<file path="config.mk">
export PLATFORM = asap7
export DESIGN_NAME = vga_sync_gen
export DESIGN_NICKNAME = d
export VERILOG_FILES = /design/src/rtl/vga_timing_pkg.sv /design/src/rtl/vga_sync_gen_pix_tick_div.sv /design/src/rtl/vga_sync_gen.sv
export SDC_FILE = /design/constraint.sdc
export NUM_CORES = 1
export LEC_CHECK = 0
export BUFFER_PORTS_ARGS = -buffer_cell BUFx2_ASAP7_75t_R
export CORE_ASPECT_RATIO = 0.75
export CORE_UTILIZATION = 45
export CORNER = WC
export DETAILED_ROUTE_END_ITERATION = 8
export PLACE_DENSITY = 0.66
export REMOVE_ABC_BUFFERS = 1
export SLEW_MARGIN = 20
export SYNTH_ARGS = -nofsm -noshare
export SYNTH_HDL_FRONTEND = slang
export SYNTH_HIERARCHICAL = 1
export SYNTH_MINIMUM_KEEP_SIZE = 0
export SYNTH_SLANG_ARGS = --single-unit
</file>
<file path="constraint.sdc">
# times in ps, capacitances in fF
create_clock -name clk_i -period 1030 [get_ports clk_i]
set_input_delay 103 -clock clk_i [delete_from_list [all_inputs] [get_ports clk_i]]
set_output_delay 103 -clock clk_i [all_outputs]
set_load 10 [all_outputs]
</file>
<file path="src/rtl/vga_timing_pkg.sv">
// VGA 640x480@60 timing constants and the colour codes
// shared between the sync generator and the pattern generators.
package vga_timing_pkg;

    localparam int H_ACTIVE = 640;
    localparam int H_FP     = 16;
    localparam int H_SYNC   = 96;
    localparam int H_BP     = 48;
    localparam int H_TOTAL  = H_ACTIVE + H_FP + H_SYNC + H_BP;

    localparam int V_ACTIVE = 480;
    localparam int V_FP     = 10;
    localparam int V_SYNC   = 2;
    localparam int V_BP     = 33;
    localparam int V_TOTAL  = V_ACTIVE + V_FP + V_SYNC + V_BP;

    localparam logic [2:0] RED   = 3'b100;
    localparam logic [2:0] GREEN = 3'b010;
    localparam logic [2:0] BLUE  = 3'b001;
    localparam logic [2:0] CYAN  = 3'b011;
    localparam logic [2:0] BLACK = 3'b000;

endpackage

</file>
<file path="src/rtl/vga_sync_gen_pix_tick_div.sv">
// Divides the system clock down to a one-clk pixel strobe.
// A divide of 1 leaves the strobe permanently high.
module pix_tick_div #(
    parameter int CLK_DIV = 2
) (
    input  logic clk_i,
    input  logic rst_i,
    output logic tick_o
);

    localparam int W = (CLK_DIV > 1) ? $clog2(CLK_DIV) : 1;
    localparam logic [W-1:0] LAST = W'(CLK_DIV - 1);

    logic [W-1:0] div_cnt;

    generate
        if (CLK_DIV < 1) begin : g_bad_div
            $error("pix_tick_div: CLK_DIV must be >= 1");
        end
    endgenerate

    assign tick_o = (div_cnt == LAST);

    always_ff @(posedge clk_i) begin
        if (rst_i) begin
            div_cnt <= '0;
        end else if (tick_o) begin
            div_cnt <= '0;
        end else begin
            div_cnt <= div_cnt + 1'b1;
        end
    end

endmodule

</file>
<file path="src/rtl/vga_sync_gen.sv">
// VGA raster counters plus a one-pixel output stage that keeps
// blanked colour and both syncs aligned for the DAC.
module vga_sync_gen #(
    parameter int CLK_DIV  = 2,
    parameter int H_ACTIVE = vga_timing_pkg::H_ACTIVE,
    parameter int H_FP     = vga_timing_pkg::H_FP,
    parameter int H_SYNC   = vga_timing_pkg::H_SYNC,
    parameter int H_BP     = vga_timing_pkg::H_BP,
    parameter int V_ACTIVE = vga_timing_pkg::V_ACTIVE,
    parameter int V_FP     = vga_timing_pkg::V_FP,
    parameter int V_SYNC   = vga_timing_pkg::V_SYNC,
    parameter int V_BP     = vga_timing_pkg::V_BP,
    parameter int SYNC_POL = 0
) (
    input  logic       clk_i,
    input  logic       rst_i,
    output logic       pix_tick_o,
    output logic [9:0] column_o,
    output logic [9:0] row_o,
    output logic       video_on_o,
    output logic       frame_start_o,
    input  logic [2:0] rgb_i,
    output logic [2:0] rgb_o,
    output logic       hsync_o,
    output logic       vsync_o
);

    import vga_timing_pkg::*;

    localparam int H_LEN = H_ACTIVE + H_FP + H_SYNC + H_BP;
    localparam int V_LEN = V_ACTIVE + V_FP + V_SYNC + V_BP;

    localparam logic [9:0] H_VIS  = 10'(H_ACTIVE);
    localparam logic [9:0] V_VIS  = 10'(V_ACTIVE);
    localparam logic [9:0] H_LAST = 10'(H_LEN - 1);
    localparam logic [9:0] V_LAST = 10'(V_LEN - 1);
    localparam logic [9:0] HS_BEG = 10'(H_ACTIVE + H_FP);
    localparam logic [9:0] HS_END = 10'(H_ACTIVE + H_FP + H_SYNC - 1);
    localparam logic [9:0] VS_BEG = 10'(V_ACTIVE + V_FP);
    localparam logic [9:0] VS_END = 10'(V_ACTIVE + V_FP + V_SYNC - 1);
    localparam logic       SYNC_ON = (SYNC_POL != 0);

    generate
        if (CLK_DIV < 1 || H_LEN > 1023 || V_LEN > 1023) begin : g_bad_cfg
            $error("vga_sync_gen: illegal timing parameters");
        end
    endgenerate

    logic       tick;
    logic [9:0] column;
    logic [9:0] row;
    logic       h_sync_on;
    logic       v_sync_on;
    logic       video_on;

    pix_tick_div #(
        .CLK_DIV(CLK_DIV)
    ) u_div (
        .clk_i (clk_i),
        .rst_i (rst_i),
        .tick_o(tick)
    );

    assign video_on  = (column < H_VIS) && (row < V_VIS);
    assign h_sync_on = (column >= HS_BEG) && (column <= HS_END);
    assign v_sync_on = (row >= VS_BEG) && (row <= VS_END);

    assign pix_tick_o    = tick;
    assign column_o      = column;
    assign row_o         = row;
    assign video_on_o    = video_on;
    assign frame_start_o = tick && (column == '0) && (row == '0);

    // Outputs sample the pixel the counters show now, so they
    // trail the counters by exactly one pixel period.
    always_ff @(posedge clk_i) begin
        if (rst_i) begin
            column  <= '0;
            row     <= '0;
            rgb_o   <= BLACK;
            hsync_o <= ~SYNC_ON;
            vsync_o <= ~SYNC_ON;
        end else if (tick) begin
            rgb_o   <= video_on ? rgb_i : BLACK;
            hsync_o <= h_sync_on ? SYNC_ON : ~SYNC_ON;
            vsync_o <= v_sync_on ? SYNC_ON : ~SYNC_ON;
            if (column == H_LAST) begin
                column <= '0;
                row    <= (row == V_LAST) ? '0 : row + 1'b1;
            end else begin
                column <= column + 1'b1;
            end
        end
    end

endmodule

</file>
==> impl_metrics.env, run 1 <==
export IMPL_fmax_mhz=1670
export IMPL_slowest_delay_ps=129
export IMPL_total_leakage_power_nw=331
export IMPL_n_fill_cell=265
export IMPL_irDropWorstVdd_uv=624
export IMPL_flow_area_growth_from_synthesis_pct=10.5
export IMPL_ant_nets=0
export IMPL_synth_simple_gate_area_share_pct=37.7
export IMPL_synth_warnings=33
export IMPL_insertion_delay_ps=75
export IMPL_post_drt_via_cell_ratio=7.00
export IMPL_power_per_cell_area_nw_per_um2=1870
export IMPL_crit_slowest_cell="DFFHQNx1"
export IMPL_startpoint_type="flip-flop"
export IMPL_postSynthCellCount=187
export IMPL_synth_flop_cell="DFFHQNx1"
export IMPL_die_width_um=10.2
export IMPL_synth_commonest_cells="27 x INVx1, 26 x DFFHQNx1, 14 x AND3x1"
export IMPL_post_synth_xor_area_fraction_pct=2.10
export IMPL_resized_cells_post_cts=0
export IMPL_criticalPathCategory="flip-flop to primary output"
export IMPL_worst_setup_hold_path_clk_slew_ps=67
export IMPL_crit_chain="AND3x1 -> AND5x1 -> AND5x1 -> AND3x1 -> BUFx2"
export IMPL_drt_iter0_drc=50
export IMPL_finalSetupViolCount=0
export IMPL_end_kind="primary output"
export IMPL_finalNetCount=212
export IMPL_post_synth_instance_area_um2=23.0
export IMPL_gr_usage_all_layers_pct=6.81
export IMPL_max_slew_margin_pct=31.7
export IMPL_cp_max_fo=8
export IMPL_syn_mean_instance_area_um2=0.123
export IMPL_unique_masters_post_synth=30
export IMPL_rsz0062_at_grt="no"
export IMPL_fin_crit_ps=598
export IMPL_fin_crit_sh_pct=58.0
export IMPL_congestion_overflow_gr=0
export IMPL_port_buffers=32
export IMPL_worst_r2r_setup_slack_ps=597
export IMPL_avgRoutedWirePerCell_um=1.81
export IMPL_m3_length_um=207
export IMPL_cts_sink_count=26
export IMPL_detail_route_drc_violations=0
export IMPL_floorplan_rows=22
export IMPL_dominant_combinational_cell_family_by_area_after_synthesis="simple AND/OR/NAND/NOR gates"
export IMPL_yosys_area_top_type_share_pct=33.0
export IMPL_finalSetupTns_ps=0
export IMPL_number_of_gates_on_the_worst_path_with_buffers_counted=5
export IMPL_top_count_cell_post_synth="INVx1"
export IMPL_critPathTopFamily="simple AND/OR/NAND/NOR gates"
export IMPL_cp_buffers_inverters=1
export IMPL_first_global_vias=1649
export IMPL_critical_path_required_ps=927
export IMPL_tritoncts_num_buffers=3
export IMPL_cts_htree_levels=1
export IMPL_cts_path_max_buffers=2
export IMPL_detailedRoute_firstPassIterationCount=3
export IMPL_post_synthesis_compound_gate_area_fraction_pct=15.2
export IMPL_m4_length_um=41
export IMPL_drv_max_cap_violation_count=0
export IMPL_sequential_cell_area_fraction_in_the_yosys_report_pct=33.0
export IMPL_antenna_diode_count=0
export IMPL_worst_slew_pin_transition_ps=219
export IMPL_status="finished, final reports clean"
export IMPL_cts_hold_buf=0
export IMPL_synthDominantAreaCellType="DFFHQNx1"
export IMPL_core_area_um2=48.8
export IMPL_ios=33
export IMPL_cts_tree="done"
export IMPL_fin_total_pwr_mw=0.0473
export IMPL_routabilityCongestion=0.527
export IMPL_worst_clock_skew_ps=7.12
export IMPL_hpwl_um=343
export IMPL_most_area_consuming_cells_after_synthesis="DFFHQNx1 33%, NOR3x1 5.6%, AND3x1 5.3%"
export IMPL_reg2regPathDepth=4
export IMPL_clk_root_buffer_cell="BUFx2"
export IMPL_vert_die_dim_um=8.19
export IMPL_postCtsSetupBuffers=0
export IMPL_highest_signal_layer="M5"
export IMPL_critPathArrivalTime_ps=495
export IMPL_report_final_hold_viol_count=0
export IMPL_grt_max_degree=21
export IMPL_postSynthRegisterBits=26
export IMPL_initial_cell_density_of_the_core_pct=47.1
export IMPL_async_flop_share_pct=0
export IMPL_wire_length_of_the_first_global_routing_pass_um=736
export IMPL_holdCritPathClass="input port to flip-flop"
export IMPL_timing_final_max_slew_violations=0
export IMPL_timing_hold_worst_path_depth=2
export IMPL_detailroute_via_count=1742
export IMPL_detail_route_wirelength_m2_um=186
export IMPL_post_synthesis_share_of_cell_area_spent_on_full_adders_half_adders_and_majority_gates_pct=0
export IMPL_die_area_um2=83.9
export IMPL_proportion_of_layout_cells_with_a_drive_suffix_above_1_pct=33.2
export IMPL_totalWireLength_um=451
-- layout make-up --
class / instances / area (um2) / area share, %
clock buffer: 3 / 0.219 / 0.862
timing repair buffer: 32 / 2.33 / 9.20
multi-input combinational: 115 / 12.6 / 49.8
sequential: 26 / 7.58 / 29.9
inverter: 29 / 1.33 / 5.23
tap: 44 / 1.28 / 5.06
-- state kept, by name (all words and copies together) (netlist names) --
| register | count |
|---|---|
| column_o | 10 |
| hsync_o | 1 |
| rgb_o | 3 |
| row_o | 10 |
| u_div/tick_o | 1 |
| vsync_o | 1 |
-- power breakdown --
group | total [mW] | switching [mW] | internal, mW
registers | 0.0267 | 0.00179 | 0.0248
clock network | 0.00929 | 0.00692 | 0.00237
logic | 0.0113 | 0.00759 | 0.00350
-- cell families (layout without fill, tap and decap cells) --
kind of cell | count (synthesis) | count (layout)
buf+inv | 46 | 64
xor+xnor | 3 | 3
flops | 26 | 26
simple gates | 84 | 84
compound gates | 28 | 28
-- path summary, 6_finish.rpt --
kind | startpoint | to
setup / recovery | column_o[5] | frame_start_o
hold / removal | rst_i | u_div/tick_o
setup reg to reg | row_o[1] | row_o[7]
hold reg to reg | vsync_o | vsync_o
-- metrics by stage --
stage / instance area, um2 / setup slack [ps] / utilization, % / hold slack, ps / cells
2_1_floorplan: 21.5 / 541 / - / 94.3 / 170
3_3_place_gp: 25.2 / 533 / 51.6 / 101 / 246
3_5_place_dp: 25.2 / 530 / 51.6 / 105 / 246
4_1_cts: 25.4 / 433 / 52.0 / 56.7 / 249
5_1_grt: 25.4 / 418 / 52.0 / 54.6 / 249
6_report: 25.4 / 432 / 52.0 / 57.2 / 249
-- per-layer routing --
| layer | up-vias | GRT usage (%) |
|---|---|---|
| M1 | 689 | - |
| M2 | 917 | 15.8 |
| M3 | 113 | 12.8 |
| M4 | 23 | 3.03 |
| M5 | 0 | 1.63 |
| M6 | 0 | 0 |
| M7 | - | 0 |
-- cell usage in the layout (no fill, tap or decap), drive strengths merged --
cell	synthesis	layout
AO21	6	6
OR4	6	6
OA211	1	1
AO32	2	2
OAI22	1	1
NOR2	9	9
AND2	6	6
OAI21	8	8
BUF	17	35
AND3	14	14
OA21	6	6
INV	29	29
AND4	5	5
OR2	6	6
AO31	1	1
NOR3	8	8
AO211	3	3
NAND2	4	4
OR5	6	6
XNOR2	3	3
OR3	11	11
AND5	9	9
DFFHQN	26	26
Power figures use the tool's default switching activity.
==> inputs of run 2 (changes only) <==
- PLACE_DENSITY: 0.66 -> 0.69
- clock period: 1030 -> 515 ps (I/O delays scaled with it)
==> impl_metrics.env, run 2 (synthesis gave the netlist of run 1 again) <==
export IMPL_status="finished, final reports clean"
export IMPL_stdcell_area_um2=26.0
export IMPL_cts_tree="done"
export IMPL_finalNetCount=219
export IMPL_most_common_layout_cells="42 x BUFx2, 27 x INVx1, 26 x DFFHQNx1"
export IMPL_total_leakage_power_nw=342
export IMPL_detailedRoute_firstPassIterationCount=3
export IMPL_comb_pwr_share_pct=24.2
export IMPL_critical_path_required_ps=464
export IMPL_first_global_vias=1601
export IMPL_timing_hold_worst_start="rst_i"
export IMPL_worst_slew_pin_transition_ps=127
export IMPL_cp_max_fo=2
export IMPL_detailroute_via_count=1745
export IMPL_hpwl_um=343
export IMPL_cts_sink_count=26
export IMPL_post_drt_via_cell_ratio=6.79
export IMPL_fin_crit_ps=498
export IMPL_rsz0062_at_grt="no"
export IMPL_irDropWorstVdd_uv=1590
export IMPL_fmax_mhz=2010
export IMPL_clk_root_buffer_cell="BUFx2"
export IMPL_grt_max_degree=16
export IMPL_worst_r2r_setup_slack_ps=94
export IMPL_ios=33
export IMPL_detail_route_drc_violations=0
export IMPL_congestion_overflow_gr=0
export IMPL_end_kind="primary output"
export IMPL_core_area_um2=48.8
export IMPL_vert_die_dim_um=8.19
export IMPL_placed_area_um2=25.7
export IMPL_internal_power_mw=0.0644
export IMPL_worst_clock_skew_ps=7.16
export IMPL_die_width_um=10.2
export IMPL_port_buffers=32
export IMPL_startpoint_type="flip-flop"
export IMPL_layout_core_utilization_pct=53.3
export IMPL_worst_setup_hold_path_clk_slew_ps=68
export IMPL_cts_htree_levels=1
export IMPL_cts_path_max_buffers=2
export IMPL_postCtsSetupBuffers=0
export IMPL_power_per_cell_area_nw_per_um2=3760
export IMPL_holdWs_ps=6.80
export IMPL_reg2regPathDepth=4
export IMPL_ant_nets=0
export IMPL_netSwitchingFraction_pct=33.7
export IMPL_stdcell_count=257
export IMPL_holdCritPathClass="input port to flip-flop"
export IMPL_drv_max_cap_violation_count=0
export IMPL_max_slew_margin_pct=60.4
export IMPL_proportion_of_layout_cells_with_a_drive_suffix_above_1_pct=35.7
export IMPL_finalSetupTns_ps=0
export IMPL_critPathArrivalTime_ps=447
export IMPL_criticalPathCategory="flip-flop to primary output"
export IMPL_netSwitchingPower_mw=0.0329
export IMPL_cts_hold_buf=0
export IMPL_drt_iter0_drc=40
export IMPL_rr_startpoint="row_o[3]"
export IMPL_timing_hold_worst_path_depth=2
export IMPL_flow_area_growth_from_synthesis_pct=13.2
export IMPL_tritoncts_num_buffers=3
export IMPL_worst_r2r_endpoint="row_o[8]"
export IMPL_antenna_diode_count=0
export IMPL_totalWireLength_um=442
export IMPL_insertion_delay_ps=75
export IMPL_timing_final_max_slew_violations=0
export IMPL_floorplan_rows=22
export IMPL_numPlacedInstances=253
export IMPL_gr_usage_all_layers_pct=6.72
export IMPL_avgRoutedWirePerCell_um=1.72
export IMPL_min_to="u_div/tick_o"
export IMPL_routabilityCongestion=0.565
export IMPL_die_area_um2=83.9
export IMPL_initial_cell_density_of_the_core_pct=47.1
export IMPL_report_final_hold_viol_count=0
export IMPL_fin_crit_sh_pct=96.8
export IMPL_share_clk_of_total_power_pct=22.0
export IMPL_power_frac_seq_pct=53.8
export IMPL_resized_cells_post_cts=0
export IMPL_finalSetupViolCount=0
export IMPL_wire_length_of_the_first_global_routing_pass_um=727
export IMPL_most_common_cell_after_layout_fill_and_taps_aside="BUFx2"
==> run 2: changes by cell type in the layout (fill, tap and decap cells not counted) <==
cell | before | now
BUFx2 | 35 | 42
BUFx4f | 0 | 1
==> run 2: power by group through the flow <==
stage / registers [mW] / clock network (mW) / logic [mW]
global placement: 0.0545 / 0 / 0.0236
finish: 0.0526 / 0.0215 / 0.0236
detailed placement: 0.0545 / 0 / 0.0236
global route: 0.0528 / 0.0230 / 0.0244
floorplan: 0.0547 / 0 / 0.0181
CTS: 0.0526 / 0.0220 / 0.0237
==> run 2: worst max path at each step <==
stage / endpoint / startpoint / slack, ps / cells after the start
2_1_floorplan: row_o[9] / column_o[0] / 74 / 4
3_3_place_gp: row_o[7] / row_o[3] / 110 / 4
3_5_place_dp: row_o[7] / row_o[3] / 102 / 4
4_1_cts: frame_start_o / column_o[6] / 16 / 5
5_1_grt: frame_start_o / column_o[9] / 5 / 4
6_report: frame_start_o / column_o[5] / 17 / 5
==> run 2: per-layer routing <==
layer	vias to the layer above	GRT usage, %	wire length, um
M6	0	0	0
M4	21	2.78	51
M5	0	1.58	13
M7	-	0	0
M1	704	-	-
M3	114	11.4	190
M2	906	17.4	187
==> run 2: per-stage QoR <==
step	total power [mW]	setup slack, ps
3_5_place_dp	0.0781	102
2_1_floorplan	0.0728	73.9
4_1_cts	0.0983	16.0
3_3_place_gp	0.0781	110
6_report	0.0977	16.7
5_1_grt	0.100	4.65
==> run 2: worst max-delay path, stage by stage, from the launching register on <==
cell      delay (ps)
DFFHQNx1          93
AND3x1            50
AND5x1            67
AND5x1            64
AND3x1            39
BUFx2             59
==> run 2: layout make-up <==
type	count	area (um2)
inverter	29	1.33
sequential	26	7.58
multi-input combinational	115	12.6
fill	268	22.8
clock buffer	4	0.335
timing repair buffer	39	2.84
tap	44	1.28
==> inputs of run 3 (changes only) <==
--- a/config.mk
+++ b/config.mk
@@ -7,2 +7,4 @@
 export LEC_CHECK = 0
+export ABC_AREA = 1
+export ABC_CLOCK_PERIOD_IN_PS = 515
 export BUFFER_PORTS_ARGS = -buffer_cell BUFx2_ASAP7_75t_R
@@ -12,3 +14,3 @@
 export DETAILED_ROUTE_END_ITERATION = 8
-export PLACE_DENSITY = 0.69
+export PLACE_DENSITY = 0.68
 export REMOVE_ABC_BUFFERS = 1
==> constraint.sdc (replaced) <==
# times in ps, capacitances in fF
create_clock -name clk_i -period 515 [get_ports clk_i]
set_input_delay 77.25 -clock clk_i [delete_from_list [all_inputs] [get_ports clk_i]]
set_output_delay 77.25 -clock clk_i [all_outputs]
set_load 10 [all_outputs]
==> impl_metrics.env, run 3 <==
export IMPL_drt_iter0_drc=38
export IMPL_holdCritPathClass="input port to flip-flop"
export IMPL_n_fill_cell=333
export IMPL_power_per_cell_area_nw_per_um2=2730
export IMPL_cts_tree="done"
export IMPL_cp_max_fo=6
export IMPL_synth_commonest_cells="26 x DFFHQNx1, 25 x NAND2x1, 21 x INVx1"
export IMPL_fin_crit_ps=490
export IMPL_totalWireLength_um=458
export IMPL_first_global_vias=1659
export IMPL_detail_route_drc_violations=0
export IMPL_async_flop_share_pct=0
export IMPL_congestion_overflow_gr=0
export IMPL_antenna_diode_count=0
export IMPL_ios=33
export IMPL_irDropWorstVdd_uv=908
export IMPL_flow_area_growth_from_synthesis_pct=11.8
export IMPL_die_width_um=10.8
export IMPL_netSwitchingFraction_pct=29.3
export IMPL_routabilityCongestion=0.502
export IMPL_clk_root_buffer_cell="BUFx2"
export IMPL_report_final_hold_viol_count=0
export IMPL_post_drt_via_cell_ratio=6.12
export IMPL_avgRoutedWirePerCell_um=1.60
export IMPL_worst_setup_hold_path_clk_slew_ps=67
export IMPL_port_buffers=32
export IMPL_worst_slew_pin_transition_ps=126
export IMPL_synth_warnings=33
export IMPL_fin_total_pwr_mw=0.0800
export IMPL_worst_clock_skew_ps=8.43
export IMPL_internal_power_mw=0.0562
export IMPL_syn_mean_instance_area_um2=0.124
export IMPL_finalSetupViolCount=0
export IMPL_m3_length_um=191
export IMPL_cts_sink_count=26
export IMPL_layout_core_utilization_pct=51.8
export IMPL_finalSetupTns_ps=0
export IMPL_insertion_delay_ps=76
export IMPL_register_area_um2=7.60
export IMPL_cts_htree_levels=1
export IMPL_startpoint_type="flip-flop"
export IMPL_proportion_of_layout_cells_with_a_drive_suffix_above_1_pct=34.5
export IMPL_netSwitchingPower_mw=0.0235
export IMPL_share_clk_of_total_power_pct=22.9
export IMPL_wire_length_of_the_first_global_routing_pass_um=758
export IMPL_post_synth_instance_area_um2=26.3
export IMPL_detail_route_wirelength_m2_um=207
export IMPL_max_slew_margin_pct=60.6
export IMPL_unique_masters_post_synth=33
export IMPL_hpwl_um=370
export IMPL_drv_max_cap_violation_count=0
export IMPL_critPathArrivalTime_ps=413
export IMPL_finalNetCount=245
export IMPL_vert_die_dim_um=8.62
export IMPL_timing_final_max_slew_violations=0
export IMPL_die_area_um2=93.2
export IMPL_most_area_consuming_cells_after_synthesis="DFFHQNx1 29%, NAND2x1 8.3%, AOI21x1 7.6%"
export IMPL_yosys_area_top_type_share_pct=28.9
export IMPL_ant_nets=0
export IMPL_fin_crit_sh_pct=95.2
export IMPL_critical_path_required_ps=438
export IMPL_gr_usage_all_layers_pct=6.35
export IMPL_core_area_um2=56.7
export IMPL_tritoncts_num_buffers=3
export IMPL_initial_cell_density_of_the_core_pct=46.3
export IMPL_multi_input_area_um2=15.7
export IMPL_fmax_mhz=2040
export IMPL_status="finished, final reports clean"
export IMPL_grt_max_degree=15
export IMPL_top_count_cell_post_synth="DFFHQNx1"
export IMPL_most_common_cell_after_layout_fill_and_taps_aside="BUFx2"
export IMPL_cts_path_max_buffers=2
export IMPL_end_kind="primary output"
export IMPL_postSynthCellCount=212
export IMPL_rsz0062_at_grt="no"
export IMPL_postSynthRegisterBits=26
export IMPL_sequential_cell_area_fraction_in_the_yosys_report_pct=28.9
export IMPL_most_common_layout_cells="37 x BUFx2, 25 x NAND2x1, 25 x DFFHQNx1"
export IMPL_detailroute_via_count=1750
export IMPL_m4_length_um=51
export IMPL_synthDominantAreaCellType="DFFHQNx1"
export IMPL_detailedRoute_firstPassIterationCount=2
export IMPL_power_frac_seq_pct=60.9
export IMPL_comb_pwr_share_pct=16.3
export IMPL_floorplan_rows=24
export IMPL_total_leakage_power_nw=381
export IMPL_synth_flop_cell="DFFHQNx1"
export IMPL_criticalPathCategory="flip-flop to primary output"
run 3: cell count changes after synthesis, sizes merged, moves of 5 or more:
cell / delta
OR3: -10
NAND3: +8
AND5: -9
OAI21: +5
XOR2: +5
INV: +6
NAND2: +25
AOI21: +17
BUF: -6
NOR2: +16
OR2: -5
OR5: -6
OR4: -5
AND3: -7
run 3: kinds of logic after synthesis:
group	Yosys count	synth area share, %
buf+inv	46	11.2
compound gates	45	19.4
xor+xnor	5	3.05
flops	26	28.9
simple gates	90	37.5
run 3: worst max-delay path, cell delays in order (launching register included):
cell and delay, ps:
DFFHQNx2 123, NOR2x2 37, NAND3x1 37, AND3x1 67, BUFx2 72
run 3: power groups by stage:
| stage | sequential [mW] | combinational (mW) | clock [mW] |
|---|---|---|---|
| final | 0.0487 | 0.0130 | 0.0183 |
| after global routing | 0.0488 | 0.0136 | 0.0202 |
| after CTS | 0.0487 | 0.0132 | 0.0190 |
| after detailed placement | 0.0507 | 0.0132 | 0 |
| after global placement | 0.0507 | 0.0131 | 0 |
| after floorplan | 0.0506 | 0.00976 | 0 |
run 3: final timing paths:
path	endpoint	depth (start not counted)	slack [ps]	from
max	video_on_o	4	25	row_o[6]
min	rgb_o[2]	3	27	rgb_i[2]
max reg2reg	column_o[0]	6	125	u_div/tick_o
min reg2reg	row_o[1]	1	95	row_o[1]
run 3: per-layer routing:
metal / vias up / global-route usage (%) / part of all wire [%]
M1: 726 / - / -
M2: 909 / 16.1 / 45
M3: 101 / 11.0 / 42
M4: 14 / 2.97 / 11
M5: 0 / 1.03 / 1.5
M6: 0 / 0 / 0
M7: - / 0 / 0
run 3: layout make-up:
type                    instances  share of cell area, %
flip-flops and latches         26                   25.9
inverters                      35                   6.51
well taps                      48                   4.77
multi-input cells             140                   53.7
repair buffers                 34                   8.45
clock buffers                   3                  0.745
run 3: what timing repair did:
action / 4_1_cts / 5_1_grt
hold buffers: 0 / 0
hold endpoints to repair: 0 / 0
resized for setup: 0 / 1
setup buffers: 0 / 0
endpoints found under the setup margin: 0 / 1
run 3: through the flow:
stage          area, um2  worst slack, ps  cells  hold slack [ps]
6_report            29.3             24.7    286             27.1
5_1_grt             29.3             7.36    286             21.0
4_1_cts             29.3            0.839    286             24.3
3_5_place_dp        29.1             98.7    283             95.3
3_3_place_gp        29.1              103    283             95.2
2_1_floorplan       25.2              103    201             68.6
